<file path="src/rtl/inst_decode.sv">
// inst_decode: single-stage instruction decoder with a one-entry output
// register, valid/ready handshakes on both sides, flush, a sticky HALTED
// state and a saturating count of consumed entries.
//
// Ports
//   clk, rst_n        clock, asynchronous active-low reset
//   in_valid/in_inst  instruction word {opcode[8:6], funct[5:4], operand[3:0]}
//   in_ready          block accepts in_inst this cycle (combinational)
//   flush             drop the held entry and block input this cycle
//   out_valid/ready   output handshake for the decoded entry
//   out_type          instruction type (I=0, M=1, B=2, R=3)
//   out_opcode/funct  copies of the opcode and funct fields
//   out_ra/out_rb     register fields in_inst[3:2] / in_inst[1:0]
//   out_imm           8-bit immediate (sign-extended for B type)
//   out_is_*          control flags, out_reg_write register write enable
//   halted            a HALT has been accepted; left only by reset
//   dec_count         saturating count of output handshakes
module inst_decode #(
  parameter int unsigned CNT_W = 16
) (
  input  logic             clk,
  input  logic             rst_n,
  input  logic             in_valid,
  input  logic [8:0]       in_inst,
  output logic             in_ready,
  input  logic             flush,
  output logic             out_valid,
  input  logic             out_ready,
  output logic [1:0]       out_type,
  output logic [2:0]       out_opcode,
  output logic [1:0]       out_funct,
  output logic [1:0]       out_ra,
  output logic [1:0]       out_rb,
  output logic [7:0]       out_imm,
  output logic             out_is_load,
  output logic             out_is_store,
  output logic             out_is_branch,
  output logic             out_reg_write,
  output logic             out_is_halt,
  output logic             halted,
  output logic [CNT_W-1:0] dec_count
);

  typedef enum logic [2:0] {
    R_ADD = 3'd0,
    R_SHF = 3'd1,
    R_NEG = 3'd2,
    I_LW  = 3'd3,
    I_SW  = 3'd4,
    I_SET = 3'd5,
    B_BEQ = 3'd6,
    M_MOV = 3'd7
  } opcode_t;

  typedef enum logic [1:0] {
    T_I = 2'd0,
    T_M = 2'd1,
    T_B = 2'd2,
    T_R = 2'd3
  } inst_type_t;

  typedef enum logic {
    ST_RUN,
    ST_HALTED
  } state_t;

  localparam logic [1:0] FUN_HALT = 2'd3;

  state_t           r_state;
  logic             r_valid;
  inst_type_t       r_type;
  logic [2:0]       r_opcode;
  logic [1:0]       r_funct;
  logic [1:0]       r_ra;
  logic [1:0]       r_rb;
  logic [7:0]       r_imm;
  logic             r_is_load;
  logic             r_is_store;
  logic             r_is_branch;
  logic             r_reg_write;
  logic             r_is_halt;
  logic [CNT_W-1:0] r_count;

  opcode_t          w_op;
  inst_type_t       w_type;
  logic [7:0]       w_imm;
  logic             w_is_load;
  logic             w_is_store;
  logic             w_is_branch;
  logic             w_reg_write;
  logic             w_is_halt;
  logic             w_halted;
  logic             w_accept;
  logic             w_handshake;

  // Decode of the incoming word, used only when the word is accepted.
  always_comb begin
    w_op        = opcode_t'(in_inst[8:6]);
    w_type      = T_R;
    w_is_load   = 1'b0;
    w_is_store  = 1'b0;
    w_is_branch = 1'b0;
    w_reg_write = 1'b0;
    w_is_halt   = 1'b0;
    case (w_op)
      R_ADD, R_SHF: begin
        w_type      = T_R;
        w_reg_write = 1'b1;
      end
      R_NEG: begin
        w_type      = T_R;
        w_is_halt   = (in_inst[5:4] == FUN_HALT);
        w_reg_write = (in_inst[5:4] != FUN_HALT);
      end
      I_LW: begin
        w_type      = T_I;
        w_is_load   = 1'b1;
        w_reg_write = 1'b1;
      end
      I_SW: begin
        w_type     = T_I;
        w_is_store = 1'b1;
      end
      I_SET: begin
        w_type      = T_I;
        w_reg_write = 1'b1;
      end
      B_BEQ: begin
        w_type      = T_B;
        w_is_branch = 1'b1;
      end
      M_MOV: begin
        w_type      = T_M;
        w_reg_write = 1'b1;
      end
      default: begin
        w_type = T_R;
      end
    endcase
    if (w_type == T_B) begin
      w_imm = {{4{in_inst[3]}}, in_inst[3:0]};
    end else begin
      w_imm = {4'h0, in_inst[3:0]};
    end
  end

  assign w_halted    = (r_state == ST_HALTED);
  // Gated by rst_n so nothing is offered while reset is held.
  assign in_ready    = rst_n && (!r_valid || out_ready) && !w_halted && !flush;
  assign w_accept    = in_valid && in_ready;
  assign w_handshake = r_valid && out_ready;

  always_ff @(posedge clk or negedge rst_n) begin
    if (!rst_n) begin
      r_state     <= ST_RUN;
      r_valid     <= 1'b0;
      r_type      <= T_I;
      r_opcode    <= '0;
      r_funct     <= '0;
      r_ra        <= '0;
      r_rb        <= '0;
      r_imm       <= '0;
      r_is_load   <= 1'b0;
      r_is_store  <= 1'b0;
      r_is_branch <= 1'b0;
      r_reg_write <= 1'b0;
      r_is_halt   <= 1'b0;
      r_count     <= '0;
    end else begin
      // A handshake counts even when flush drops the entry in the same cycle.
      if (w_handshake && (r_count != '1)) begin
        r_count <= r_count + CNT_W'(1);
      end
      if (w_accept) begin
        r_valid     <= 1'b1;
        r_type      <= w_type;
        r_opcode    <= in_inst[8:6];
        r_funct     <= in_inst[5:4];
        r_ra        <= in_inst[3:2];
        r_rb        <= in_inst[1:0];
        r_imm       <= w_imm;
        r_is_load   <= w_is_load;
        r_is_store  <= w_is_store;
        r_is_branch <= w_is_branch;
        r_reg_write <= w_reg_write;
        r_is_halt   <= w_is_halt;
        if (w_is_halt) begin
          r_state <= ST_HALTED;
        end
      end else if (w_handshake || flush) begin
        r_valid <= 1'b0;
      end
    end
  end

  assign out_valid     = r_valid;
  assign out_type      = r_type;
  assign out_opcode    = r_opcode;
  assign out_funct     = r_funct;
  assign out_ra        = r_ra;
  assign out_rb        = r_rb;
  assign out_imm       = r_imm;
  assign out_is_load   = r_is_load;
  assign out_is_store  = r_is_store;
  assign out_is_branch = r_is_branch;
  assign out_reg_write = r_reg_write;
  assign out_is_halt   = r_is_halt;
  assign halted        = w_halted;
  assign dec_count     = r_count;

endmodule

</file>
<file path="config.mk">
export PLATFORM = ihp-sg13g2
export DESIGN_NAME = inst_decode
export DESIGN_NICKNAME = d
export VERILOG_FILES = /design/src/rtl/inst_decode.sv
export SDC_FILE = /design/constraint.sdc
export NUM_CORES = 1
export LEC_CHECK = 0
export ABC_AREA = 1
export BUFFER_PORTS_ARGS = -buffer_cell sg13g2_buf_2
export CAP_MARGIN = 0
export CORE_MARGIN = 35
export CORE_UTILIZATION = 50
export DETAILED_ROUTE_END_ITERATION = 6
export GPL_ROUTABILITY_DRIVEN = 0
export PLACE_DENSITY = 0.78
export SLEW_MARGIN = 5
export SYNTH_ARGS = -nofsm -noshare
export SYNTH_HDL_FRONTEND = slang
export SYNTH_SLANG_ARGS = --single-unit
</file>
<file path="constraint.sdc">
create_clock -name clk -period 2.1 [get_ports clk]
set_input_delay 0.63 -clock clk [delete_from_list [all_inputs] [get_ports clk]]
set_output_delay 0.63 -clock clk [all_outputs]
set_load 0.01 [all_outputs]
</file>
======== After elaboration in Yosys (flattened, before gate mapping) ========
Index checks and enable logic that the tools add are counted.
cells by class
  add/sub/neg operators ................... 1
  mux-type cells .......................... 9
  reduce and logical (&&, ||, !) cells .... 17
  eq/ne operators ......................... 11
operators by type and width
  cell                                                 number
  adder 16 x 1 -> 16 bit, second input constant        1
  inequality test 16 bit, second input constant        1
  equality test 3 bit, second input constant           4
  two-way mux 8 bit                                    1
  case mux 2 bit (4 select lines)                      1
  equality test 3 x 2 -> 1 bit, second input constant  2
  logical AND 1 bit                                    6
  two-way mux 1 bit                                    6
  OR reduction 3 bit                                   2
  OR reduction 5 bit                                   1
  equality test 2 bit, second input constant           2
  equality test 3 x 1 -> 1 bit, second input constant  1
  logical NOT 1 bit                                    3
  logical NOT 3 bit                                    1
  logical OR 1 bit                                     2
  inequality test 2 bit, second input constant         1
  case mux 1 bit (2 select lines)                      1
  AND reduction 2 bit                                  1
  nonzero test 2 bit                                   1
storage, ports and cells
  word-level logic and storage cells ...... 52
  register bits after elaboration ......... 42
  bits of input ports ..................... 14
  output and inout port bits .............. 43

======== Logic depth before layout (Yosys ltp) ========
Gate-level depths: netlist of run 1.
  depth in word-level cells ............... 7
  mapped depth ............................ 12
  depth with buffers taken out ............ 10

======== Worst setup path after synthesis of run 1 ========
OpenSTA, ideal clock, no wires.
  path type ............................... reg2reg
  from .................................... register r_count[0], in the netlist dec_count[0]
  to ...................................... register r_count[4], in the netlist dec_count[4]
  data arrival time ....................... 1.521 ns
  path slack .............................. 0.461 ns
  path buffers ............................ 2
  setup time .............................. 0.118 ns
  clock period less this slack ............ 1.639 ns
  cell stages (with the launch flop) ...... 13
  data required time ...................... 1.982 ns
  cell sequence ........................... dfrbpq_1 -> nand2_2 -> nor3_2 -> nand4_1 -> nor3_2 -> nand3_1 -> nor3_2 -> nand3_1 -> buf_4 -> nand2_2 -> buf_8 -> nand2_1 -> nand2_1
between the ends
  word-level cells in the longest chain between the ends .. 2
  elaborated cells between the ends (all ways) .. 3
  those cells by class .................... add/sub: 1; eq/ne: 1; reduce/logical: 1
ends and longest elaborated chain
  what                                                            RTL line  source
  start: declaration                                              82        logic [CNT_W-1:0] r_count;
  start signal: assignment                                        172       r_count <= r_count + CNT_W'(1);
  branches (longest 2 deep; another with adder 16 x 1 -> 16 bit)  --
Several ways; the timed one is not identified.
A chain may end at the register's enable or synchronous reset.

======== Worst setup path in the final report of run 1 ========
  from .................................... register r_count[0], in the netlist dec_count[0]
  to ...................................... register r_count[1], in the netlist dec_count[1]
The elaborated chain is that of the path after synthesis.

==> results of run 1 <==
## metrics by stage
| stage | power, mW | std cells | setup slack, ps |
|---|---|---|---|
| floorplan | 1.158 | 183 | 460.5 |
| global placement | 1.279 | 241 | 235.8 |
| detailed placement | 1.283 | 241 | 114.7 |
| CTS | 1.597 | 255 | 61.10 |
| global route | 1.649 | 260 | -7.673 |
| finish | 1.577 | 260 | 166.8 |
## where the power goes
part           switching [mW]  total, mW  internal (mW)
sequential             0.0406       1.05           1.00
combinational           0.113      0.218          0.106
clock                   0.150      0.313          0.164
## cell usage after synthesis, drive strengths merged
cell type and count:
a21o 3, a21oi 2, xnor2 6, nor2b 5, xor2 3, nor2 2
dfrbpq 35, nand3 20, o21ai 13, buf 13, mux2 6, inv 17
nand2b 3, nand4 3, nor3 8, nand2 42, nand3b 2
## what timing repair did
item	4_1_cts	5_1_grt
setup buffers	0	5
setup endpoints to repair	0	9
gates resized for setup	0	0
## flip-flops by register name, indices dropped and copies added, names as in the netlist
register	count
out_is_store	1
out_funct	2
out_is_halt	1
halted	1
out_opcode	3
dec_count	16
out_reg_write	1
out_is_load	1
out_valid	1
out_ra	1
out_is_branch	1
out_rb	1
out_imm	3
out_type	2
## final timing paths
check / endpoint / slack (ps) / depth (start not counted)
max: dec_count[1]$_DFFE_PN0P_ / 170 / 12
min: out_type[1]$_DFFE_PN0P_ / 290 / 2
max reg2reg: dec_count[1]$_DFFE_PN0P_ / 170 / 12
min reg2reg: out_type[1]$_DFFE_PN0P_ / 290 / 2
max in group asynchronous: dec_count[5]$_DFFE_PN0P_ / 500 / 5
min in group asynchronous: halted$_DFFE_PN0P_ / 840 / 2
## area by class of cell
cell class	instances	area [µm²]
fillers	321	2141
flip-flops and latches	35	1715
multi-input cells	118	1150
repair buffers	76	656.8
clock buffers	9	130.6
inverters	17	94.35
clock inverters	5	27.22
## cells by family after synthesis
family                    after synthesis  share of synthesized area (%)
AOI/OAI and AO/OA                      18                          5.647
xor gates and xnor gates                9                          4.235
buffers and inverters                  30                          7.118
DFF                                    35                          55.59
and+or+nand+nor                        85                          23.88
muxes                                   6                          3.529
## critical path, cell delays in order (launching register included)
cell and delay (ps):
dfrbpq_1 240, nand2_2 90, nor3_2 160, nand4_1 150, buf_2 110, nor3_2 150, nand3_1 180, nor3_2 150
nand3_1 160, buf_1 150, buf_1 150, nand3_1 60, nand2_1 60
## metal layers
metal | vias to the layer above | part of all wire, % | routed length, µm | track usage, %
Metal5 | - | 0 | 0 | 0
Metal4 | 0 | 0.76 | 50 | 0
Metal3 | 10 | 44 | 2877 | 6.677
Metal2 | 588 | 55 | 3639 | 10.17
Metal1 | 772 | - | - | -
==> results.ini, run 1 <==
[run_status]
outcome=completed

[worst_setup_path]
cp-start-kind=register
required_ps=2210
r2r_start=dec_count[0]$_DFFE_PN0P_
critPathCaptureType=register
cp-startpoint=dec_count[0]$_DFFE_PN0P_
crit_type=reg -> reg
worst-endpoint-arrival_ps=2040
path_max_fanout=8

[placed_design]
dpl.hpwl_um=5434
post_dp_cell_area_mm2=0.003578
port-buffer-count=56

[cts]
clock-sinks=35
numCtsBuffers=9
cts.root.buffer_cell=buf_4
cts_tree=done
cts-hold-fix-buffers=0
clk_latency_ps=220
clk_pin_slew_worst_paths_ps=40
cts.path.max_buffers=2
h-tree-depth=3

[cells_and_area]
antennaDiodeCount=0
final_area_mm2=0.003774
syn_to_final_growth_pct=22.35
mostFrequentLayoutCells=buf_2 (58), nand2_1 (39), dfrbpq_1 (35)
drive_gt1_share_pct=28.46
utilization_pct=63.80
final_common_cell=buf_2
nets=271

[logic_synthesis]
synth_cell_types=22
synth.top_cell.area_share_pct=55.59
synth-seq-cells=35
yosys-top-cells-area=dfrbpq_1 (56%), nand2_1 (9.2%), nand3_1 (5.9%), o21ai_1 (3.8%), mux2_1 (3.5%)
yosys.area.top_type=dfrbpq_1
syn-mean-instance-area_um2=16.86
yosysSeqAreaShare_pct=55.59
synth_area_mm2=0.003084
syn_inst=183
synth_nets=197
synth_warnings=1

[hold_path]
hp-class=reg -> reg
min_from=out_type[1]$_DFFE_PN0P_

[power_and_ir_drop]
power_leakage_nw=151.1
powerDensity_mw_per_mm2=417.9
vdd_drop_max_mv=3.001

[detailed_routing]
wl_per_cell_um=25.26
vias=1370
drt_iter0_drc=69
dr.pass1.iters=4
drt_wl_total_um=6567
routed_via_density=5.269
route.detailed.drc=0
antenna_left=0

[die]
std_cell_rows=20
die_h_um=148.5
start_util_pct=52.15
dieArea_mm2=0.02206
core_mm2=0.005915
ios=57
nWellTaps=0
die_width_um=148.5

[timing]
setup_viol=0
min_period_over_period_pct=92.06
fin_hold_ws_ps=289.6
clock.fmax_ghz=0.5173
maxSlewViolCount=0
fin_tns_setup_ps=0
min_period_ps=1933
hold_violations=0
worst_pin_slew_ps=236.8
slew_headroom_pct=90.56
worst_clock_skew_ps=4.125
fanout_violations=0

[global_route]
grt_pass1_wl_um=9547
antenna_found_initial=0
grt_util_all_layers_pct=4.121
first_global_vias=1399
grt_max_degree=9
overflow=0

[flow_run]
cap_violations=0

No activity file was read; power rests on OpenSTA's default activity.
==> inputs of run 2 (changes only) <==
Settings changed: CORE_MARGIN 35 to default, CORE_UTILIZATION 50 to 52, PLACE_DENSITY 0.78 to 0.81.
==> run 2 against run 1 <==
Against the previous run: clock power rose by 2%; sequential share of layout area is 0.22 points higher; via count is 2.7% lower; worst hold slack improved by 3.5 ps; critical path type unchanged; largest cell class unchanged; largest power group unchanged.
==> results.ini, run 2 (same netlist as run 1, synthesis figures left out) <==
[die]
start_util_pct=53.46  ; +1.3 points
die_width_um=112.0  ; -25%
die_h_um=112.0  ; -25%
ios=57  ; unchanged
core_mm2=0.005770  ; -2.5%
dieArea_mm2=0.01255  ; -43%
std_cell_rows=20  ; unchanged
nWellTaps=0  ; unchanged

[cells_and_area]
mostFrequentLayoutCells=buf_2 (56), nand2_1 (39), dfrbpq_1 (35)
drive_gt1_share_pct=27.91  ; -0.55 points
largest_reg_flops=16  ; unchanged
antennaDiodeCount=0  ; unchanged
finalNonFillerCells=258  ; -0.77%
syn_to_final_growth_pct=21.76
final_common_cell=buf_2
nets=269  ; -0.74%

[power_and_ir_drop]
power_leakage_nw=145.7  ; -3.6%
power.share.switching_pct=18.99  ; -0.22 points
switchingPower_uw=298.6  ; -1.4%
powerDensity_mw_per_mm2=418.7  ; +0.18%
share_comb_of_total_power_pct=13.2  ; -0.6 points
pwr-share-seq_pct=66.5  ; +0.2 points
internal_power_mw=1.274  ; about the same
power_frac_clock_pct=20.3  ; +0.4 points
vdd_drop_max_mv=5.056  ; +69%

[global_route]
first_global_vias=1403  ; +0.29%
grt_pass1_wl_um=8496  ; -11%
grt_util_all_layers_pct=6.279  ; +2.2 points
antenna_found_initial=0  ; unchanged
overflow=0  ; unchanged
grt_max_degree=9  ; unchanged

[timing]
maxSlewViolCount=0  ; unchanged
setup_viol=0  ; unchanged
slew_headroom_pct=91.28  ; +0.72 points
fanout_violations=0  ; unchanged
fin_tns_setup_ps=0  ; unchanged
hold_violations=0  ; unchanged
worst_pin_slew_ps=218.7  ; -18.08 ps
min_period_over_period_pct=88.13  ; -3.9 points
grt_setup_unrepaired=false
clock.fmax_ghz=0.5404  ; +4.5%
worst_clock_skew_ps=3.253  ; -0.8719 ps
min_period_ps=1851  ; -82.54 ps

[worst_setup_path]
cpMaxStageDelayCell=dfrbpq_1
max_stage_delay_ps=240  ; about the same
cp_top_family=simple AND/OR/NAND/NOR gates
critPathCaptureType=register
path_cells=nand2_2, nor3_2, nand4_1, nor3_2, nand3_1, nor3_2, nand3_1, buf_1, buf_1, nand3_1, nand2_1
cp.depth=11  ; -1
cp_num_buf_inv=2  ; -1
cp-start-kind=register
rr_worst_depth=11  ; -1
crit_type=reg -> reg
required_ps=2200  ; about the same
path_max_fanout=8  ; unchanged
worst-endpoint-arrival_ps=1950  ; -90 ps

[detailed_routing]
routed_via_density=5.167  ; -1.9%
route.detailed.drc=0  ; unchanged
dr.pass1.iters=4  ; unchanged
drt_iter0_drc=38  ; -45%
vias=1333  ; -2.7%
wl_per_cell_um=20.60  ; -18%
antenna_left=0  ; unchanged
drt_wl_total_um=5314  ; -19%

[run_status]
outcome=completed

[cts]
clk_pin_slew_worst_paths_ps=40  ; about the same
cts_tree=done
cts.path.max_buffers=2  ; unchanged
h-tree-depth=3  ; unchanged
clock-sinks=35  ; unchanged
cts-hold-fix-buffers=0  ; unchanged
clk_latency_ps=220  ; about the same
cts.root.buffer_cell=buf_4
numCtsBuffers=9  ; unchanged

[hold_path]
hold_path_depth=2  ; unchanged
hp-class=reg -> reg

[placed_design]
dp_cells=241  ; unchanged
dpl.hpwl_um=4276  ; -21%
port-buffer-count=56  ; unchanged

[flow_run]
cap_violations=0  ; unchanged

[run 2: final timing paths]
check | slack [ps] | end | startpoint
min in group asynchronous | 830 | out_rb[0]$_DFFE_PN0P_ | rst_n
max in group asynchronous | 820 | dec_count[2]$_DFFE_PN0P_ | rst_n
setup reg to reg | 250 | dec_count[5]$_DFFE_PN0P_ | dec_count[0]$_DFFE_PN0P_
hold / removal | 290 | out_type[0]$_DFFE_PN0P_ | out_type[0]$_DFFE_PN0P_
setup / recovery | 250 | dec_count[5]$_DFFE_PN0P_ | dec_count[0]$_DFFE_PN0P_
hold reg to reg | 290 | out_type[0]$_DFFE_PN0P_ | out_type[0]$_DFFE_PN0P_
[run 2: worst min-delay path, stage by stage, from the launching register on]
cell and delay (ps):
dfrbpq_1 180, nand2_1 40, o21ai_1 40
[run 2: layout make-up]
cell class	instances	area (µm²)
Multi-Input combinational cell	118	1150
Sequential cell	35	1715
Clock buffer	9	130.6
Clock inverter	5	27.22
Timing Repair Buffer	74	638.7
Fill cell	301	2014
Inverter	17	94.35
[run 2: power by group through the flow]
stage | Clock [mW] | Combinational [mW] | Sequential, mW
2_1_floorplan | 0 | 0.0915 | 1.07
3_3_place_gp | 0 | 0.209 | 1.06
3_5_place_dp | 0 | 0.213 | 1.06
4_1_cts | 0.331 | 0.213 | 1.05
5_1_grt | 0.358 | 0.230 | 1.05
6_report | 0.319 | 0.208 | 1.05
[run 2: repair_timing]
action,CTS,global route
setup buffers,0,3
gates resized for setup,0,0
endpoints found under the hold margin,0,0
setup endpoints to repair,0,8
[run 2: through the flow]
stage / instance area (µm²) / power [mW] / setup slack, ps / hold slack, ps / utilization (%)
finish: 3756 / 1.573 / 249.4 / 293.1 / 65.09
global route: 3756 / 1.642 / 13.63 / 312.5 / 65.09
CTS: 3734 / 1.591 / 169.9 / 294.7 / 64.72
detailed placement: 3576 / 1.269 / 166.0 / 281.3 / 61.98
global placement: 3576 / 1.264 / 262.6 / 278.0 / 61.98
floorplan: 3084 / 1.158 / 460.5 / 293.5 / -
[run 2: routing by layer]
| layer | track usage [%] | wire [µm] | vias up | part of all wire (%) |
|---|---|---|---|---|
| Metal5 | 0 | 0 | - | 0 |
| Metal4 | 0 | 108 | 0 | 2.0 |
| Metal3 | 10.30 | 2444 | 17 | 46 |
| Metal2 | 15.44 | 2760 | 546 | 52 |
| Metal1 | - | - | 770 | - |
==> inputs of run 3 (changes only) <==
Settings changed: CORE_ASPECT_RATIO from default to 2, CORE_UTILIZATION 52 to 30, PLACE_DENSITY 0.81 to 0.5, REMOVE_ABC_BUFFERS from default to 1.
Clock period 2.1 ns to 2 ns, I/O delays scaled along.
==> run 3 against run 2 <==
Against the previous run: via count is 3.5% higher; global-route usage is 1.2 points lower; first-iteration DRC count is 110% higher; core utilization is 27 points lower; sequential power is 5% higher; clock skew hardly changed; register-to-register slack hardly changed; critical path depth stayed put; setup slack worse by 3.5 ps; worst hold slack worse by 4.1 ps; clock power is 68% higher; critical endpoint is now dec_count[7]$_DFFE_PN0P_; largest cell class unchanged.
==> results.ini, run 3 (same netlist as run 1, synthesis figures left out) <==
[timing]
worst_clock_skew_ps=2.889  ; -0.3649 ps
grt_setup_unrepaired=false
maxSlewViolCount=0  ; unchanged
fanout_violations=0  ; unchanged
min_period_ps=1754  ; -96.49 ps
setup_viol=0  ; unchanged
hold_violations=0  ; unchanged
slew_headroom_pct=91.48  ; +0.20 points
worst_pin_slew_ps=213.6  ; -5.120 ps
fin_ws_ps=245.9  ; -3.510 ps
clock.fmax_ghz=0.5701  ; +5.5%
min_period_over_period_pct=87.71  ; -0.42 points
fin_tns_setup_ps=0  ; unchanged

[global_route]
grt_max_degree=9  ; unchanged
grt_pass1_wl_um=9856  ; +16%
overflow=0  ; unchanged
grt_util_all_layers_pct=5.060  ; -1.2 points
first_global_vias=1462  ; +4.2%
grt.busiest_layer=Metal2
use_metal3_pct=7.210  ; -3.1 points
groute.layer.metal4.usage_pct=0  ; unchanged
antenna_found_initial=0  ; unchanged
grt_use_metal2_pct=13.68  ; -1.8 points

[placed_design]
place_ws_ps=196.6  ; +30.54 ps
dpl.hpwl_um=5046  ; +18%
port-buffer-count=56  ; unchanged

[cts]
clk_pin_slew_worst_paths_ps=30  ; about the same
numCtsBuffers=9  ; unchanged
cts.path.max_buffers=2  ; unchanged
cts-hold-fix-buffers=0  ; unchanged
h-tree-depth=3  ; unchanged
clk_latency_ps=170  ; -50 ps
cts.root.buffer_cell=buf_8
cts_tree=done
clock-sinks=35  ; unchanged

[hold_path]
hp-class=reg -> reg

[worst_setup_path]
path_cells=nand2_2, nor3_2, nand4_1, nor3_2, nand3_1, nor3_2, nand3_1, buf_1, buf_1, nand3_1, nand2_1
cp_top_family=simple AND/OR/NAND/NOR gates
worst-endpoint-arrival_ps=1810  ; -140 ps
required_ps=2050  ; -150 ps
rrSetupSlack_ps=250  ; about the same
path_max_fanout=8  ; unchanged
critPathCaptureType=register
max_stage_delay_ps=230  ; about the same
crit_type=reg -> reg
cpMaxStageDelayCell=dfrbpq_1
cp_num_buf_inv=2  ; unchanged
cp-start-kind=register

[cells_and_area]
final_common_cell=buf_2
mostFrequentLayoutCells=buf_2 (57), nand2_1 (39), dfrbpq_1 (35)
syn_to_final_growth_pct=24.24
largest_reg_flops=16  ; unchanged
antennaDiodeCount=0  ; unchanged
drive_gt1_share_pct=28.40  ; +0.50 points
nets=268  ; -0.37%

[die]
nWellTaps=0  ; unchanged
die_width_um=106.7  ; -4.7%
start_util_pct=31.04  ; -22 points
dieArea_mm2=0.01904  ; +52%
ios=57  ; unchanged
std_cell_rows=37  ; +85%
core_mm2=0.009936  ; +72%
die_h_um=178.4  ; +59%

[detailed_routing]
antenna_left=0  ; unchanged
dr.pass1.iters=4  ; unchanged
wl_per_cell_um=24.77  ; +20%
vias=1380  ; +3.5%
routed_via_density=5.370  ; +3.9%
drt_wl_total_um=6365  ; +20%
route.detailed.drc=0  ; unchanged
drt_iter0_drc=80  ; +110%

[run_status]
outcome=completed

[power_and_ir_drop]
p_total_mw=1.855  ; +18%
powerDensity_mw_per_mm2=484.1  ; +16%
power_leakage_nw=394.1  ; +170%
vdd_drop_max_mv=4.866  ; -3.8%

[flow_run]
cap_violations=0  ; unchanged

[run 3: cell count changes in the layout (fill, tap and decap cells not counted)]
cell,change
buf_1,-2
buf_2,+1
buf_4,-9
buf_8,+9
[run 3: tightest hold or removal path, delay by kind of cell, from the launching register on]
| kind | cells | cell delay, ps |
|---|---|---|
| DFF | 1 | 170 |
| and+or+nand+nor | 1 | 40 |
| AOI/OAI and AO/OA | 1 | 40 |
[run 3: path summary, 6_finish.rpt]
| path | from | end | depth (start not counted) |
|---|---|---|---|
| min in group asynchronous | rst_n | out_is_halt$_DFFE_PN0P_ | 1 |
| worst min register to register | out_opcode[0]$_DFFE_PN0P_ | out_opcode[0]$_DFFE_PN0P_ | 2 |
| max in group asynchronous | rst_n | dec_count[4]$_DFFE_PN0P_ | 4 |
| worst max register to register | dec_count[0]$_DFFE_PN0P_ | dec_count[7]$_DFFE_PN0P_ | 11 |
| worst max-delay path | dec_count[0]$_DFFE_PN0P_ | dec_count[7]$_DFFE_PN0P_ | 11 |
| worst min-delay path | out_opcode[0]$_DFFE_PN0P_ | out_opcode[0]$_DFFE_PN0P_ | 2 |
[run 3: stage by stage]
| step | hold WS, ps | instance area [µm²] | util (%) | instances |
|---|---|---|---|---|
| after floorplan | 293.5 | 2959 | - | 170 |
| after global placement | 279.9 | 3585 | 36.08 | 242 |
| after detailed placement | 285.1 | 3585 | 36.08 | 242 |
| after CTS | 294.6 | 3825 | 38.50 | 256 |
| after global routing | 309.7 | 3832 | 38.57 | 257 |
| final | 289.0 | 3832 | 38.57 | 257 |
[run 3: cell type report]
cell class | instances | area, µm²
sequential | 35 | 1715
inverter | 17 | 94.35
fill | 671 | 6104
multi-input combinational | 118 | 1150
clock buffer | 9 | 212.3
clock inverter | 5 | 27.22
timing repair buffer | 73 | 633.2
[run 3: what timing repair did]
item / CTS / global route
endpoints found under the setup margin: 0 / 8
gates resized for setup: 0 / 0
setup buffers: 0 / 1
[run 3: where the power goes]
group	total (mW)	internal, mW	switching (mW)
clock network	0.537	0.337	0.199
registers	1.10	1.06	0.0414
logic	0.219	0.110	0.108
total	1.85	1.51	0.349
[run 3: layer usage]
metal   part of all wire [%]  wire length (µm)
Metal2                    58              3672
Metal4                   1.8               115
Metal3                    40              2576
Metal5                     0                 0
